===== config.mk =====
export PLATFORM = asap7
export DESIGN_NAME = spi_slave_rx
export DESIGN_NICKNAME = d
export VERILOG_FILES = /design/src/rtl/spi_pkg.sv /design/src/rtl/spi_sync.sv /design/src/rtl/spi_slave_rx.sv
export SDC_FILE = /design/constraint.sdc
export NUM_CORES = 1
export LEC_CHECK = 0
export BUFFER_PORTS_ARGS = -buffer_cell BUFx4_ASAP7_75t_R
export CAP_MARGIN = 40
export CELL_PAD_IN_SITES_DETAIL_PLACEMENT = 0
export CELL_PAD_IN_SITES_GLOBAL_PLACEMENT = 1
export CORE_ASPECT_RATIO = 1.75
export CORE_UTILIZATION = 40
export CORNER = TC
export DETAILED_ROUTE_END_ITERATION = 10
export PLACE_DENSITY_LB_ADDON = 0.1
export SLEW_MARGIN = 20
export SYNTH_ARGS = -nofsm -noshare
export SYNTH_HDL_FRONTEND = slang
export SYNTH_SLANG_ARGS = --single-unit

===== constraint.sdc =====
# times in ps, capacitances in fF
create_clock -name clk -period 604 [get_ports clk]
set_input_delay 60.4 -clock clk [delete_from_list [all_inputs] [get_ports clk]]
set_output_delay 60.4 -clock clk [all_outputs]
set_load 1 [all_outputs]

===== src/rtl/spi_pkg.sv =====
// Shared SPI slave definitions: default word width, supported SPI mode and receiver states.
package spi_pkg;
  localparam int DEF_DATA_W = 8;
  localparam int SPI_MODE   = 0;

  typedef enum logic {
    IDLE  = 1'b0,
    SHIFT = 1'b1
  } spi_state_e;
endpackage


===== src/rtl/spi_sync.sv =====
// Multi-flop synchronizer for one asynchronous SPI pin, with registered level and
// single-cycle rise/fall pulses taken against one extra registered copy.
module spi_sync #(
  parameter int   STAGES  = 2,
  parameter logic RST_VAL = 1'b0
) (
  input  logic clk,
  input  logic rst_n,
  input  logic i_async,
  output logic o_level,
  output logic o_rise,
  output logic o_fall
);
  logic [STAGES-1:0] r_sync;
  logic              r_prev;
  logic              r_rise;
  logic              r_fall;

  // Synchronizer chain, edge-reference copy and registered edge pulses.
  always_ff @(posedge clk or negedge rst_n) begin
    if (!rst_n) begin
      r_sync <= {STAGES{RST_VAL}};
      r_prev <= RST_VAL;
      r_rise <= 1'b0;
      r_fall <= 1'b0;
    end else begin
      r_sync[0] <= i_async;
      for (int i = 1; i < STAGES; i++) begin
        r_sync[i] <= r_sync[i-1];
      end
      r_prev <= r_sync[STAGES-1];
      r_rise <= r_sync[STAGES-1] & ~r_prev;
      r_fall <= ~r_sync[STAGES-1] & r_prev;
    end
  end

  assign o_level = r_prev;
  assign o_rise  = r_rise;
  assign o_fall  = r_fall;
endmodule


===== src/rtl/spi_slave_rx.sv =====
// SPI mode-0 slave receiver with a valid/ready word output, overrun and framing pulses.
// Define SPI_SLAVE_TX_EN to add the tx_data port and drive spi_miso from a transmit shifter.
module spi_slave_rx
  import spi_pkg::*;
#(
  parameter int DATA_W      = DEF_DATA_W,
  parameter int SYNC_STAGES = 2
) (
  input  logic              clk,
  input  logic              rst_n,
  input  logic              spi_clk,
  input  logic              spi_mosi,
  input  logic              spi_cs,
  output logic              spi_miso,
  output logic [DATA_W-1:0] rx_data,
  output logic              rx_valid,
  input  logic              rx_ready,
  output logic              overrun,
  output logic              frame_err
`ifdef SPI_SLAVE_TX_EN
  ,
  input  logic [DATA_W-1:0] tx_data
`endif
);
  localparam int CNT_W = $clog2(DATA_W + 1);

  logic w_sclk, w_sclk_rise, w_sclk_fall;
  logic w_mosi, w_mosi_rise, w_mosi_fall;
  logic w_cs, w_cs_rise, w_cs_fall;

  spi_sync #(.STAGES(SYNC_STAGES), .RST_VAL(1'b0)) u_sync_sclk (
    .clk(clk), .rst_n(rst_n), .i_async(spi_clk),
    .o_level(w_sclk), .o_rise(w_sclk_rise), .o_fall(w_sclk_fall)
  );

  spi_sync #(.STAGES(SYNC_STAGES), .RST_VAL(1'b0)) u_sync_mosi (
    .clk(clk), .rst_n(rst_n), .i_async(spi_mosi),
    .o_level(w_mosi), .o_rise(w_mosi_rise), .o_fall(w_mosi_fall)
  );

  spi_sync #(.STAGES(SYNC_STAGES), .RST_VAL(1'b1)) u_sync_cs (
    .clk(clk), .rst_n(rst_n), .i_async(spi_cs),
    .o_level(w_cs), .o_rise(w_cs_rise), .o_fall(w_cs_fall)
  );

  spi_state_e        r_state;
  logic [CNT_W-1:0]  r_cnt;
  logic [DATA_W-1:0] r_shift;
  logic [DATA_W-1:0] r_rx_data;
  logic              r_rx_valid;
  logic              r_overrun;
  logic              r_frame_err;
  logic [DATA_W-1:0] w_word;
  logic              w_last_bit;

  assign w_word     = {r_shift[DATA_W-2:0], w_mosi};
  assign w_last_bit = (r_cnt == CNT_W'(DATA_W - 1));

  // Receive FSM: bit shifting, word hand-off, overrun and framing-error pulses.
  always_ff @(posedge clk or negedge rst_n) begin
    if (!rst_n) begin
      r_state     <= IDLE;
      r_cnt       <= '0;
      r_shift     <= '0;
      r_rx_data   <= '0;
      r_rx_valid  <= 1'b0;
      r_overrun   <= 1'b0;
      r_frame_err <= 1'b0;
    end else begin
      r_overrun   <= 1'b0;
      r_frame_err <= 1'b0;
      if (r_rx_valid && rx_ready) begin
        r_rx_valid <= 1'b0;
      end
      case (r_state)
        IDLE: begin
          r_cnt   <= '0;
          r_shift <= '0;
          if (!w_cs) begin
            r_state <= SHIFT;
          end else begin
            r_state <= IDLE;
          end
        end
        SHIFT: begin
          if (w_cs) begin
            r_state     <= IDLE;
            r_cnt       <= '0;
            r_shift     <= '0;
            r_frame_err <= (r_cnt != '0);
          end else if (w_sclk_rise) begin
            r_shift <= w_word;
            if (w_last_bit) begin
              r_cnt <= '0;
              // A consumer accepting in this same cycle frees the slot for the new word.
              if (!r_rx_valid || rx_ready) begin
                r_rx_data  <= w_word;
                r_rx_valid <= 1'b1;
              end else begin
                r_overrun <= 1'b1;
              end
            end else begin
              r_cnt <= r_cnt + CNT_W'(1);
            end
          end
        end
        default: begin
          r_state <= IDLE;
          r_cnt   <= '0;
          r_shift <= '0;
        end
      endcase
    end
  end

  assign rx_data   = r_rx_data;
  assign rx_valid  = r_rx_valid;
  assign overrun   = r_overrun;
  assign frame_err = r_frame_err;

`ifdef SPI_SLAVE_TX_EN
  logic [DATA_W-1:0] r_tx_shift;
  logic              w_word_done;
  logic              w_unused;

  assign w_word_done = (r_state == SHIFT) && !w_cs && w_sclk_rise && w_last_bit;

  // Transmit shifter: reload at frame start and word boundaries, shift on SCLK falls.
  // The fall right after a word boundary is skipped so the fresh word keeps its MSB.
  always_ff @(posedge clk or negedge rst_n) begin
    if (!rst_n) begin
      r_tx_shift <= '0;
    end else begin
      case (r_state)
        IDLE: begin
          if (!w_cs) begin
            r_tx_shift <= tx_data;
          end else begin
            r_tx_shift <= '0;
          end
        end
        SHIFT: begin
          if (w_cs) begin
            r_tx_shift <= '0;
          end else if (w_word_done) begin
            r_tx_shift <= tx_data;
          end else if (w_sclk_fall && (r_cnt != '0)) begin
            r_tx_shift <= {r_tx_shift[DATA_W-2:0], 1'b0};
          end
        end
        default: begin
          r_tx_shift <= '0;
        end
      endcase
    end
  end

  assign spi_miso = r_tx_shift[DATA_W-1];
  assign w_unused = &{1'b0, w_sclk, w_mosi_rise, w_mosi_fall, w_cs_rise, w_cs_fall};
`else
  logic w_unused;

  assign spi_miso = 1'b0;
  assign w_unused = &{1'b0, w_sclk, w_sclk_fall, w_mosi_rise, w_mosi_fall, w_cs_rise, w_cs_fall};
`endif
endmodule


After elaboration in Yosys (flattened, before gate mapping)
Cells that the tools add are included.
{"block": "totals", "ff_bits": 33, "mem_count": 0, "output_inout_bits": 12, "elab_cells": 47, "in_bits": 6, "latch_bits": 0, "ram_bits": 0, "rom_bits": 0}
{"block": "op_classes", "n_shift": 0, "muxes": 21, "multipliers": 0, "add_sub_neg": 1, "n_div": 0, "order_cmp": 0, "n_eq_ne": 2, "reduce_logical": 5, "bitwise": 4}
{"op": "$mux 1", "n": 14}
{"op": "$mux 7", "n": 2}
{"op": "$pmux 7 s2", "n": 1}
{"op": "$mux 4", "n": 3}
{"op": "$pmux 4 s2", "n": 1}
{"op": "$reduce_and 5->1", "n": 1}
{"op": "$add 4x1->4 const B", "n": 1}
{"op": "$eq 4x3->1 const B", "n": 1}
{"op": "$reduce_bool 4->1", "n": 1}
{"op": "$ne 3x1->1 const B", "n": 1}
{"op": "$not 1->1", "n": 3}
{"op": "$and 1x1->1", "n": 1}
{"op": "$logic_and 1x1->1", "n": 1}
{"op": "$logic_not 1->1", "n": 1}
{"op": "$logic_or 1x1->1", "n": 1}

Logic depth before layout (Yosys ltp)
Gate-level depths: netlist of run 1.
{"block": "logic_depth", "word_depth": 7, "depth_mapped": 4}

Hierarchy
From an unflattened synthesis of run 1, not the netlist that was laid out.
{"block": "hier_totals", "hier_cells": 138, "hier_area_um2": 23.109}
{"mod": "spi_slave_rx", "cells_per_inst": 99, "seq_area_each_um2": 8.719, "area_each_um2": 15.499, "instances": 1}
{"mod": "spi_sync", "cells_per_inst": 13, "seq_area_each_um2": 1.895, "area_each_um2": 2.537, "instances": 3}

Least setup slack after synthesis of run 1
No wires, ideal clock.
{"block": "synth_path", "path_type": "register to register", "from": "register r_cnt[0]", "to": "register r_rx_data[1] (netlist: rx_data[1])", "arrival_time_ps": 225.9, "slack_ps": 352.9, "path_stages_with_launch": 5, "setup_time_ps": 25.1, "path_buffers": 0, "period_less_slack_ps": 251.1, "path_cell_list": "DFFASRHQNx1 > OR4x1 > OR5x1 > AND2x2 > AOI21x1"}
{"block": "synth_via", "elab_chain_len": 2}
{"item": "start: declaration", "line": "spi_slave_rx.sv:47", "source": "logic [CNT_W-1:0] r_cnt;"}
{"item": "start signal: assignment", "line": "spi_slave_rx.sv:103", "source": "r_cnt <= r_cnt + CNT_W'(1);"}
{"item": "$eq 4x3->1", "line": "spi_slave_rx.sv:57", "source": "assign w_last_bit = (r_cnt == CNT_W'(DATA_W - 1));"}
{"item": "$reduce_and 5->1 (no line)"}
{"item": "end signal: assignment", "line": "spi_slave_rx.sv:97", "source": "r_rx_data <= w_word;"}
{"item": "end: declaration", "line": "spi_slave_rx.sv:49", "source": "logic [DATA_W-1:0] r_rx_data;"}
No other way between the ends.
A chain may end at the register's enable or synchronous reset.

Worst setup path after layout of run 1
{"block": "layout_path", "from": "register u_sync_sclk.r_rise (netlist: u_sync_sclk.o_rise)", "to": "register r_rx_data[1] (netlist: rx_data[1])"}
{"block": "layout_via", "elab_chain_len": 1}
{"item": "start: declaration", "line": "spi_sync.sv:16", "source": "logic r_rise;"}
{"item": "start signal: assignment", "line": "spi_sync.sv:32", "source": "r_rise <= r_sync[STAGES-1] & ~r_prev;"}
{"item": "$reduce_and 5->1 (no line)"}
No other way between the ends.

==> out/metrics.yaml, run 1 <==
cts_hold_buffers: 0
yosysTopAreaCellShare_pct: 66.2
tritoncts: "built"
stdcell_area_sq_um: 24.6
root_buffer: "BUFx2"
status: "finished, final reports clean"
clkTransAtPathRegs_ps: 29
boundaryPins: 18
m4_length_microns: 20
grt_overflow_total: 0
hold_viol: 0
pwr_density_cell_nw_per_um2: 4110
clk_latency_ps: 51
num_vias: 1118
wirelength_microns: 273
ys_types: 20
synthCells: 115
postCtsSetupRepairBufs: 0
drv_cap: 0
ir_worst_vdd_v: 0.00163
layout_common_cells: "DFFASRHQNx1, TIEHIx1, INVx1"
cts_resized: 0
ys_ff_latch: 33
ys_seq_area_share_pct: 66.2
dp_hpwl_microns: 205
critPathMaxStageDelay_ps: 106
wl_m3_microns: 153
fin_util_pct: 53.7
cp-start-kind: "register"
ant_nets: 0
dp.cells: 227
skew_ps: 5.63
grt_pass1_vias: 1086
start_util_pct: 41.4
drv_slew: 0
gp_congestion: 0.513
grt_max_degree: 34
cp_max_fo: 13
finalSetupViolations: 0
crit_chain: "OR4x1 > OR5x1 > AND2x2 > AOI21x1"
highest_layer: "M5"
yosysWarningCount: 1
via_per_inst: 4.76
wl_m2_microns: 86
drc: 0
rsz0062_at_grt: "no"
dieArea_sq_um: 79.9
die_h_microns: 11.1
finalSetupTns_ps: 0
drt_iter0_drc: 26
reg2reg_slack_ps: 303
antenna_cells: 0
rows: 33
yosysTopAreaCell: "DFFASRHQNx1"
die_x_microns: 7.20
critical-path-slowest-cell: "DFFASRHQNx1"
synth_area_sq_um: 18.9
maxSlewHeadroom_pct: 66.2
required_ps: 636
grt_pass1_wl_microns: 469
grt_usage_pct: 4.76
worstSetupPathType: "register to register"
port_buffers: 16
ys_top_cells_by_area: "DFFASRHQNx1, INVx1, OA211x2, NAND2x1, OA21x2"
p_leak_uw: 0.0158
tightest_slew_ps: 108
fmax_ghz: 3.33
fin_nets: 174
core_area_sq_um: 45.7
syn_area_per_cell_sq_um: 0.164
dr.pass1.iters: 2
post-route-min-period_ps: 301
cp_data_arrival_time_ps: 333
placed_cell_area_sq_um: 23.7
clock_sinks: 33
cts_max_level: 2
hold_path_class: "primary input to register"
finalCritPeriodShare_pct: 49.8
instances_no_fill: 235
cts_max_path_buffers: 2
cts_made_buffers: 5
wire_per_inst_microns: 1.16
area_delta_synth_final_pct: 29.9
drive_above_1_share_pct: 29.0
cp-end-kind: "register"
## final cells by class
cell class              count  area [sq um]
clock buffers               8         0.846
fillers                   237          21.1
inverters                  29          1.27
multi-input cells          49          4.90
flip-flops and latches     33          12.5
well taps                  66          1.92
tie cells                  34          1.49
repair buffers             16          1.63
## cells in the mapped netlist, drive strengths merged
| cell type | n |
|---|---|
| XOR2 | 1 |
| OR3 | 3 |
| NOR2 | 2 |
| AND2 | 4 |
| AND3 | 4 |
| INV | 29 |
| OA211 | 7 |
| AOI21 | 2 |
| OA21 | 6 |
| NAND2 | 8 |
| OAI21 | 2 |
| TIELO | 1 |
| BUF | 2 |
| DFFASRHQN | 33 |
| AND4 | 1 |
| OR4 | 2 |
| OR2 | 6 |
| TIEHI | 1 |
| OR5 | 1 |
## kinds of logic (layout without fill, tap and decap cells)
kind of cell | Yosys count | count (layout) | share of synthesized area, %
DFF | 33 | 33 | 66.2
and+or+nand+nor | 31 | 31 | 15.0
buffers and inverters | 31 | 53 | 7.48
xor gates and xnor gates | 1 | 1 | 0.848
AOI/OAI and AO/OA | 17 | 17 | 10.0
other | 2 | 34 | 0.463
## report_power, final
part | leakage (uW) | switching (uW) | internal (uW)
Sequential | 0.00535 | 1.56 | 45.8
Clock | 0.00102 | 20.9 | 23.8
Combinational | 0.00940 | 5.15 | 3.70
## path summary, 6_finish.rpt
| kind | startpoint | to | cells after the start |
|---|---|---|---|
| worst max-delay path | u_sync_sclk.o_rise$_DFF_PN0_ | rx_data[1]$_DFFE_PN0P_ | 4 |
| worst min-delay path | spi_clk | u_sync_sclk.r_sync[0]$_DFF_PN0_ | 1 |
| worst max register to register | u_sync_sclk.o_rise$_DFF_PN0_ | rx_data[1]$_DFFE_PN0P_ | 4 |
| worst min register to register | u_sync_cs.r_sync[0]$_DFF_PN1_ | u_sync_cs.r_sync[1]$_DFF_PN1_ | 1 |
| max in group asynchronous | rst_n | u_sync_cs.r_sync[0]$_DFF_PN1_ | 1 |
| min in group asynchronous | rst_n | r_shift[3]$_DFFE_PN0P_ | 1 |
## sequential cells by signal (all words and copies together) (netlist names), 2 cells and up
register	flops
r_shift	7
u_sync_mosi.r_sync	2
u_sync_sclk.r_sync	2
r_cnt	4
rx_data	8
u_sync_cs.r_sync	2
## metrics by stage
| stage | hold WS (ps) | setup WS [ps] | power (uW) |
|---|---|---|---|
| global placement | 47.4 | 308 | 57.6 |
| CTS | 11.5 | 303 | 102 |
| global route | 8.59 | 298 | 104 |
| detailed placement | 47.5 | 304 | 57.7 |
| floorplan | 33.7 | 353 | 54.0 |
| finish | 13.5 | 303 | 101 |
## critical path, delay by kind of cell (launching register included)
family,cells,cell delay (ps)
flops,1,106
compound gates,1,12
simple gates,3,162
## per-layer routing
layer  GRT usage, %  vias to the layer above
M1                -                      423
M2             8.16                      618
M3             10.3                       60
M4             2.08                       17
M5             2.62                        0
M6                0                        0
M7                0                        -
Note: power is estimated with default switching activity, not from simulation.
==> inputs of run 2 (changes only) <==
--- a/config.mk
+++ b/config.mk
@@ -5,6 +5,7 @@
 export SDC_FILE = /design/constraint.sdc
 export NUM_CORES = 1
 export LEC_CHECK = 0
+export ABC_AREA = 1
 export BUFFER_PORTS_ARGS = -buffer_cell BUFx4_ASAP7_75t_R
 export CAP_MARGIN = 40
 export CELL_PAD_IN_SITES_DETAIL_PLACEMENT = 0
==> constraint.sdc (replaced) <==
# times in ps, capacitances in fF
create_clock -name clk -period 310 [get_ports clk]
set_input_delay 31 -clock clk [delete_from_list [all_inputs] [get_ports clk]]
set_output_delay 31 -clock clk [all_outputs]
set_load 1 [all_outputs]
==> run 2 against run 1 <==
Non-clock buffer count up 7. Design area up 14%. Maximum frequency grew 30%. Core utilization up 0.20 points. Total power up 86%. Routed wire length grew 12%. Flip-flop and latch count did not move. Area after synthesis is 15% higher. Critical path depth grew 2. Sequential share of layout area shrank 6.4 points. Critical path type unchanged.
==> out/metrics.yaml, run 2 <==
status: "finished, final reports clean"
clk_latency_ps: 50  # about the same
drc: 0  # unchanged
placed_cell_area_sq_um: 26.7  # +12%
wirelength_microns: 305  # +12%
crit_chain: "INVx2 > NOR2x2 > NAND2x2 > NOR2x2 > NAND3x1 > NAND2x2"
required_ps: 344  # -293 ps
grt_overflow_total: 0  # unchanged
grt_pass1_vias: 1252  # +15%
synthCells: 134  # +17%
boundaryPins: 18  # unchanged
start_util_pct: 41.9  # +0.53 points
ys.flop_type: "DFFASRHQNx1"
cts_max_level: 2  # unchanged
ys_types: 20  # unchanged
critical-path-slowest-cell: "DFFASRHQNx1"
cp_max_fo: 11  # -2
tightest_slew_ps: 80.1  # -28.1 ps
fmax_ghz: 4.33  # +30%
crit_cells: 6  # +2
critPathMaxStageDelay_ps: 79  # -27 ps
drv_cap: 0  # unchanged
dr.pass1.iters: 3  # +1
netlist_top_cells_count: "DFFASRHQNx1, INVx1, NAND2x2"
cp-start-kind: "register"
ys_seq_area_share_pct: 57.4  # -8.8 points
core_area_sq_um: 52.1  # +14%
area_delta_synth_final_pct: 28.7
antenna_cells: 0  # unchanged
yosysMostFrequentCell: "DFFASRHQNx1"
grt_usage_pct: 4.83  # +0.075 points
cts_made_buffers: 5  # unchanged
pwr_density_cell_nw_per_um2: 6680  # +63%
root_buffer: "BUFx2"
yosysTopAreaCell: "DFFASRHQNx1"
p_comb_share_pct: 7.7  # -1.1 points
p_sw_share_pct: 27.8  # +0.47 points
largest_register_ffs: 8  # unchanged
grt_max_degree: 34  # unchanged
via_per_inst: 4.65  # -2.3%
cts_max_path_buffers: 2  # unchanged
stdcell_area_sq_um: 28.1  # +14%
layout_common_cells: "DFFASRHQNx1, TIEHIx1, INVx1"
ys_ff_latch: 33  # unchanged
tritoncts: "built"
post-route-min-period_ps: 231  # -69.8 ps
power.internal_uw: 135  # +85%
p_seq_share_pct: 43.4  # -3.5 points
finalCritPeriodShare_pct: 74.4  # +25 points
rsz0062_at_grt: "no"
drv_slew: 0  # unchanged
port_buffers: 16  # unchanged
hold_viol: 0  # unchanged
p_sw_uw: 52.2  # +89%
p_leak_uw: 0.0184  # +17%
fin_nets: 199  # +14%
ir_worst_vdd_v: 0.00386  # +140%
ys_async_sr_fraction_pct: 100  # unchanged
cpLargestDelayFamily: "simple AND/OR/NAND/NOR gates"
cp-end-kind: "register"
drive_above_1_share_pct: 27.3  # -1.7 points
finalSetupTns_ps: 0  # unchanged
wire_per_inst_microns: 1.16  # -0.55%
yosysWarningCount: 1  # unchanged
ant_nets: 0  # unchanged
worst-path-buf-inv: 1  # +1
power_frac_clock_pct: 48.9  # +4.6 points
skew_ps: 4.76  # -0.860 ps
dieArea_sq_um: 89.2  # +12%
syn_area_per_cell_sq_um: 0.163  # -1.0%
cp_data_arrival_time_ps: 264  # -68 ps
ff2ff_path_depth: 6  # +2
cts_resized: 0  # unchanged
synth_area_sq_um: 21.8  # +15%
hold_path_class: "primary input to asynchronous set/reset pin"
grt_pass1_wl_microns: 550  # +17%
yosysTopAreaCellShare_pct: 57.4  # -8.8 points
maxSlewHeadroom_pct: 75.0  # +8.8 points
worstSetupPathType: "register to register"
die_x_microns: 7.58  # +5.3%
num_vias: 1227  # +9.7%
ys_top_cells_by_area: "DFFASRHQNx1, NAND2x2, NAND3x1, INVx1, OAI21x1"
die_h_microns: 11.8  # +6.1%
clkTransAtPathRegs_ps: 31  # about the same
fillers: 291  # +23%
clock_sinks: 33  # unchanged
dp_hpwl_microns: 241  # +18%
drt_iter0_drc: 18  # -31%
finalSetupViolations: 0  # unchanged
gp_congestion: 0.481  # -6.2%
rows: 35  # +6.1%
run 2: cell types whose count changed after synthesis, sizes merged, moves of 3 or more:
cell,delta
OR2,-6
NOR2,+6
AND3,+6
OA211,-7
AND2,-3
OA21,-6
INV,+4
OAI21,+7
AO21,+9
NAND3,+9
NAND2,+6
OR3,-3
run 2: layout make-up:
| class | count | area, sq um | area share, % |
|---|---|---|---|
| clock buffers | 8 | 0.919 | 3.27 |
| inverters | 33 | 1.56 | 5.56 |
| multi-input cells | 63 | 7.42 | 26.4 |
| flip-flops and latches | 33 | 12.5 | 44.5 |
| well taps | 70 | 2.04 | 7.27 |
| tie cells | 34 | 1.49 | 5.30 |
| repair buffers | 23 | 2.14 | 7.63 |
run 2: worst paths after layout:
kind                                                  from                              end  slack (ps)
hold / removal                                       rst_n           rx_data[0]$_DFFE_PN0P_           2
hold reg to reg            u_sync_mosi.r_sync[1]$_DFF_PN0_    u_sync_mosi.o_level$_DFF_PN0_          46
setup / recovery               u_sync_cs.o_level$_DFF_PN1_           rx_data[1]$_DFFE_PN0P_          79
setup reg to reg               u_sync_cs.o_level$_DFF_PN1_           rx_data[1]$_DFFE_PN0P_          79
max in group asynchronous                            rst_n      u_sync_cs.o_level$_DFF_PN1_         257
min in group clk                                  spi_mosi  u_sync_mosi.r_sync[0]$_DFF_PN0_          18
run 2: kinds of logic (layout without fill, tap and decap cells):
| family | after synthesis | after routing | synth area share (%) |
|---|---|---|---|
| and+or+nand+nor | 44 | 44 | 25.1 |
| buffers and inverters | 36 | 64 | 8.22 |
| AOI/OAI and AO/OA | 19 | 19 | 8.96 |
| DFF | 33 | 33 | 57.4 |
| other | 2 | 34 | 0.401 |
run 2: per-layer routing:
metal	GRT usage, %	wire (microns)	part of all wire [%]	vias up
M1	-	-	-	488
M2	8.55	98	32	686
M3	11.1	178	58	41
M4	1.56	16	5.2	12
M5	2.16	11	3.6	0
M6	0	0	0	0
M7	0	0	0	-
run 2: timing repair:
action	4_1_cts	5_1_grt
endpoints found under the setup margin	0	0
endpoints found under the hold margin	35	1
hold buffers	6	1
setup buffers	0	0
run 2: through the flow:
step,utilization (%),setup WS [ps],power [uW],cells,hold WS [ps]
2_1_floorplan,-,110,92.6,166,4.33
3_3_place_gp,51.2,86.3,96.9,249,43.6
3_5_place_dp,51.2,81.4,97.1,249,43.6
4_1_cts,53.8,78.5,190,263,1.23
5_1_grt,53.9,69.0,194,264,2.50
6_report,53.9,79.3,188,264,2.27
run 2: power groups by stage:
stage                     Clock (uW)  Sequential [uW]  Combinational (uW)
final                           91.7             81.4                14.5
after global routing            97.0             81.5                15.6
after CTS                       94.0             81.4                14.3
after detailed placement           0             84.1                13.0
after global placement             0             84.0                12.8
after floorplan                    0             83.9                8.72
==> inputs of run 3 (changes only) <==
==> constraint.sdc (replaced) <==
# times in ps, capacitances in fF
create_clock -name clk -period 200 [get_ports clk]
set_input_delay 20 -clock clk [delete_from_list [all_inputs] [get_ports clk]]
set_output_delay 20 -clock clk [all_outputs]
set_load 1 [all_outputs]
==> run 3 against run 2 <==
The run now ends with negative setup slack unresolved. Via count rose by 6.6%. Sequential share of layout area down 1.9 points. First-iteration DRC count shrank 44%. Final cell count grew 5.3%. Design area rose by 4.4%. Highest routed layer unchanged. Critical path type unchanged. Non-clock buffer count increased by 13.
==> out/metrics.yaml, run 3 (same netlist as run 2, synthesis figures left out) <==
status: "finished, violations left"
failed_checks: "negative setup slack"
wirelength_microns: 345  # +13%
maxSlewHeadroom_pct: 59.3  # -16 points
grt_overflow_total: 0  # unchanged
critical-path-slowest-cell: "DFFASRHQNx1"
fin_nets: 213  # +7.0%
hold_viol: 0  # unchanged
dp.cells: 259  # +4.0%
tightest_slew_ps: 130  # +50.2 ps
skew_ps: 4.70  # -0.0623 ps
p_total_uw: 289  # +54%
via_per_inst: 4.71  # +1.2%
multi_input_area_sq_um: 7.63  # +2.8%
ir_worst_vdd_v: 0.00844  # +120%
drive_above_1_share_pct: 32.7  # +5.4 points
die_h_microns: 11.8  # unchanged
drc: 0  # unchanged
worstSetupPathType: "register to register"
rows: 35  # unchanged
cts_made_buffers: 5  # unchanged
finalSetupTns_ps: -47.5  # -47.5 ps
dr.pass1.iters: 2  # -1
worst-path-buf-inv: 1  # unchanged
endpoint: "rx_data[1]$_DFFE_PN0P_"
wire_per_inst_microns: 1.24  # +7.4%
ant_nets: 0  # unchanged
finalCritPeriodShare_pct: 103  # +29 points
antenna_cells: 0  # unchanged
finalSetupViolations: 15  # +15
reg2reg_slack_ps: -6  # -86 ps
dp_slack_ps: -6.83  # -88.3 ps
setup_ws_ps: -6.23  # -85.5 ps
port_buffers: 16  # unchanged
cp-start-kind: "register"
layout_common_cells: "DFFASRHQNx1, TIEHIx1, INVx1"
cts_max_level: 2  # unchanged
grt_pass1_vias: 1354  # +8.1%
start_util_pct: 41.9  # unchanged
grt_usage_pct: 5.19  # +0.36 points
clock_sinks: 33  # unchanged
ff2ff_path_depth: 6  # unchanged
crit_start: "u_sync_cs.o_level$_DFF_PN1_"
boundaryPins: 18  # unchanged
post-route-min-period_ps: 206  # -24.5 ps
fillers: 290  # -0.34%
largest_register_ffs: 8  # unchanged
p_leak_uw: 0.0204  # +11%
core_area_sq_um: 52.1  # unchanged
num_vias: 1308  # +6.6%
r2r-end: "rx_data[1]$_DFFE_PN0P_"
clkTransAtPathRegs_ps: 30  # about the same
fin_util_pct: 56.3  # +2.4 points
required_ps: 234  # -110 ps
pwr_density_cell_nw_per_um2: 9870  # +48%
cp-end-kind: "register"
root_buffer: "BUFx2"
cpLargestDelayFamily: "simple AND/OR/NAND/NOR gates"
grt_pass1_wl_microns: 583  # +6.0%
drv_cap: 0  # unchanged
crit_chain: "INVx2 > NOR2x2 > NAND2x2 > NOR2x2 > NAND3x1 > NAND2x2"
drt_iter0_drc: 10  # -8
critPathMaxStageDelay_ps: 78  # about the same
tritoncts: "built"
dp_hpwl_microns: 251  # +4.1%
cp_data_arrival_time_ps: 240  # -24 ps
seqCellArea_sq_um: 12.5  # unchanged
grt_max_degree: 31  # -8.8%
die_x_microns: 7.58  # unchanged
instances_no_fill: 278  # +5.3%
clk_latency_ps: 52  # about the same
rsz0062_at_grt: "yes"
r2r_start: "u_sync_cs.o_level$_DFF_PN1_"
cp_max_fo: 8  # -3
crit_cells: 6  # unchanged
hold_path_class: "primary input to register"
fmax_ghz: 4.85  # +12%
area_delta_synth_final_pct: 34.4
drv_slew: 0  # unchanged
cts_max_path_buffers: 2  # unchanged
gp_congestion: 0.484  # +0.62%
dieArea_sq_um: 89.2  # unchanged
==> run 3: report_power, final <==
| group | internal, uW | total [uW] | switching, uW | leakage, uW |
|---|---|---|---|---|
| sequential | 124 | 126 | 2.20 | 0.00505 |
| clock | 72.0 | 137 | 65.2 | 0.00102 |
| combinational | 9.00 | 26.1 | 17.1 | 0.0143 |
| total | 205 | 289 | 84.5 | 0.0204 |
==> run 3: worst min-delay path, stage by stage <==
cell and delay [ps]:
BUFx2 15, BUFx4 24, BUFx2 18
==> run 3: worst min path at each step <==
stage	to	startpoint	cells past startpoint
2_1_floorplan	u_sync_cs.o_level$_DFF_PN1_	rst_n	0
3_3_place_gp	u_sync_mosi.r_sync[0]$_DFF_PN0_	spi_mosi	1
3_5_place_dp	u_sync_sclk.r_sync[0]$_DFF_PN0_	spi_clk	1
4_1_cts	u_sync_cs.r_sync[0]$_DFF_PN1_	spi_cs	3
5_1_grt	u_sync_cs.r_sync[0]$_DFF_PN1_	spi_cs	3
6_report	u_sync_sclk.r_sync[0]$_DFF_PN0_	spi_clk	3
==> run 3: area by class of cell <==
| class | instances | area share (%) |
|---|---|---|
| clock buffers | 8 | 2.89 |
| inverters | 33 | 5.32 |
| multi-input cells | 64 | 26.0 |
| flip-flops and latches | 33 | 42.7 |
| well taps | 70 | 6.97 |
| tie cells | 34 | 5.07 |
| repair buffers | 36 | 11.0 |
==> run 3: timing repair <==
item,CTS,global route
hold buffers,10,0
resized for setup,1,1
gates cloned,1,0
setup endpoints to repair,16,18
pin swaps,7,2
setup buffers,0,0
hold endpoints to repair,36,0
==> run 3: per-stage QoR <==
| step | area, sq um | hold WS [ps] |
|---|---|---|
| global route | 29.3 | 2.92 |
| detailed placement | 27.5 | 32.6 |
| CTS | 29.2 | 5.57 |
| finish | 29.3 | 6.68 |
| floorplan | 23.2 | -6.67 |
| global placement | 27.5 | 32.5 |
==> run 3: metal layers <==
metal | global-route usage, % | vias to the layer above | wire length (microns)
M3 | 12.3 | 27 | 205
M6 | 0 | 0 | 0
M2 | 9.02 | 752 | 115
M4 | 1.75 | 12 | 14
M1 | - | 517 | -
M5 | 1.89 | 0 | 9
M7 | 0 | - | 0
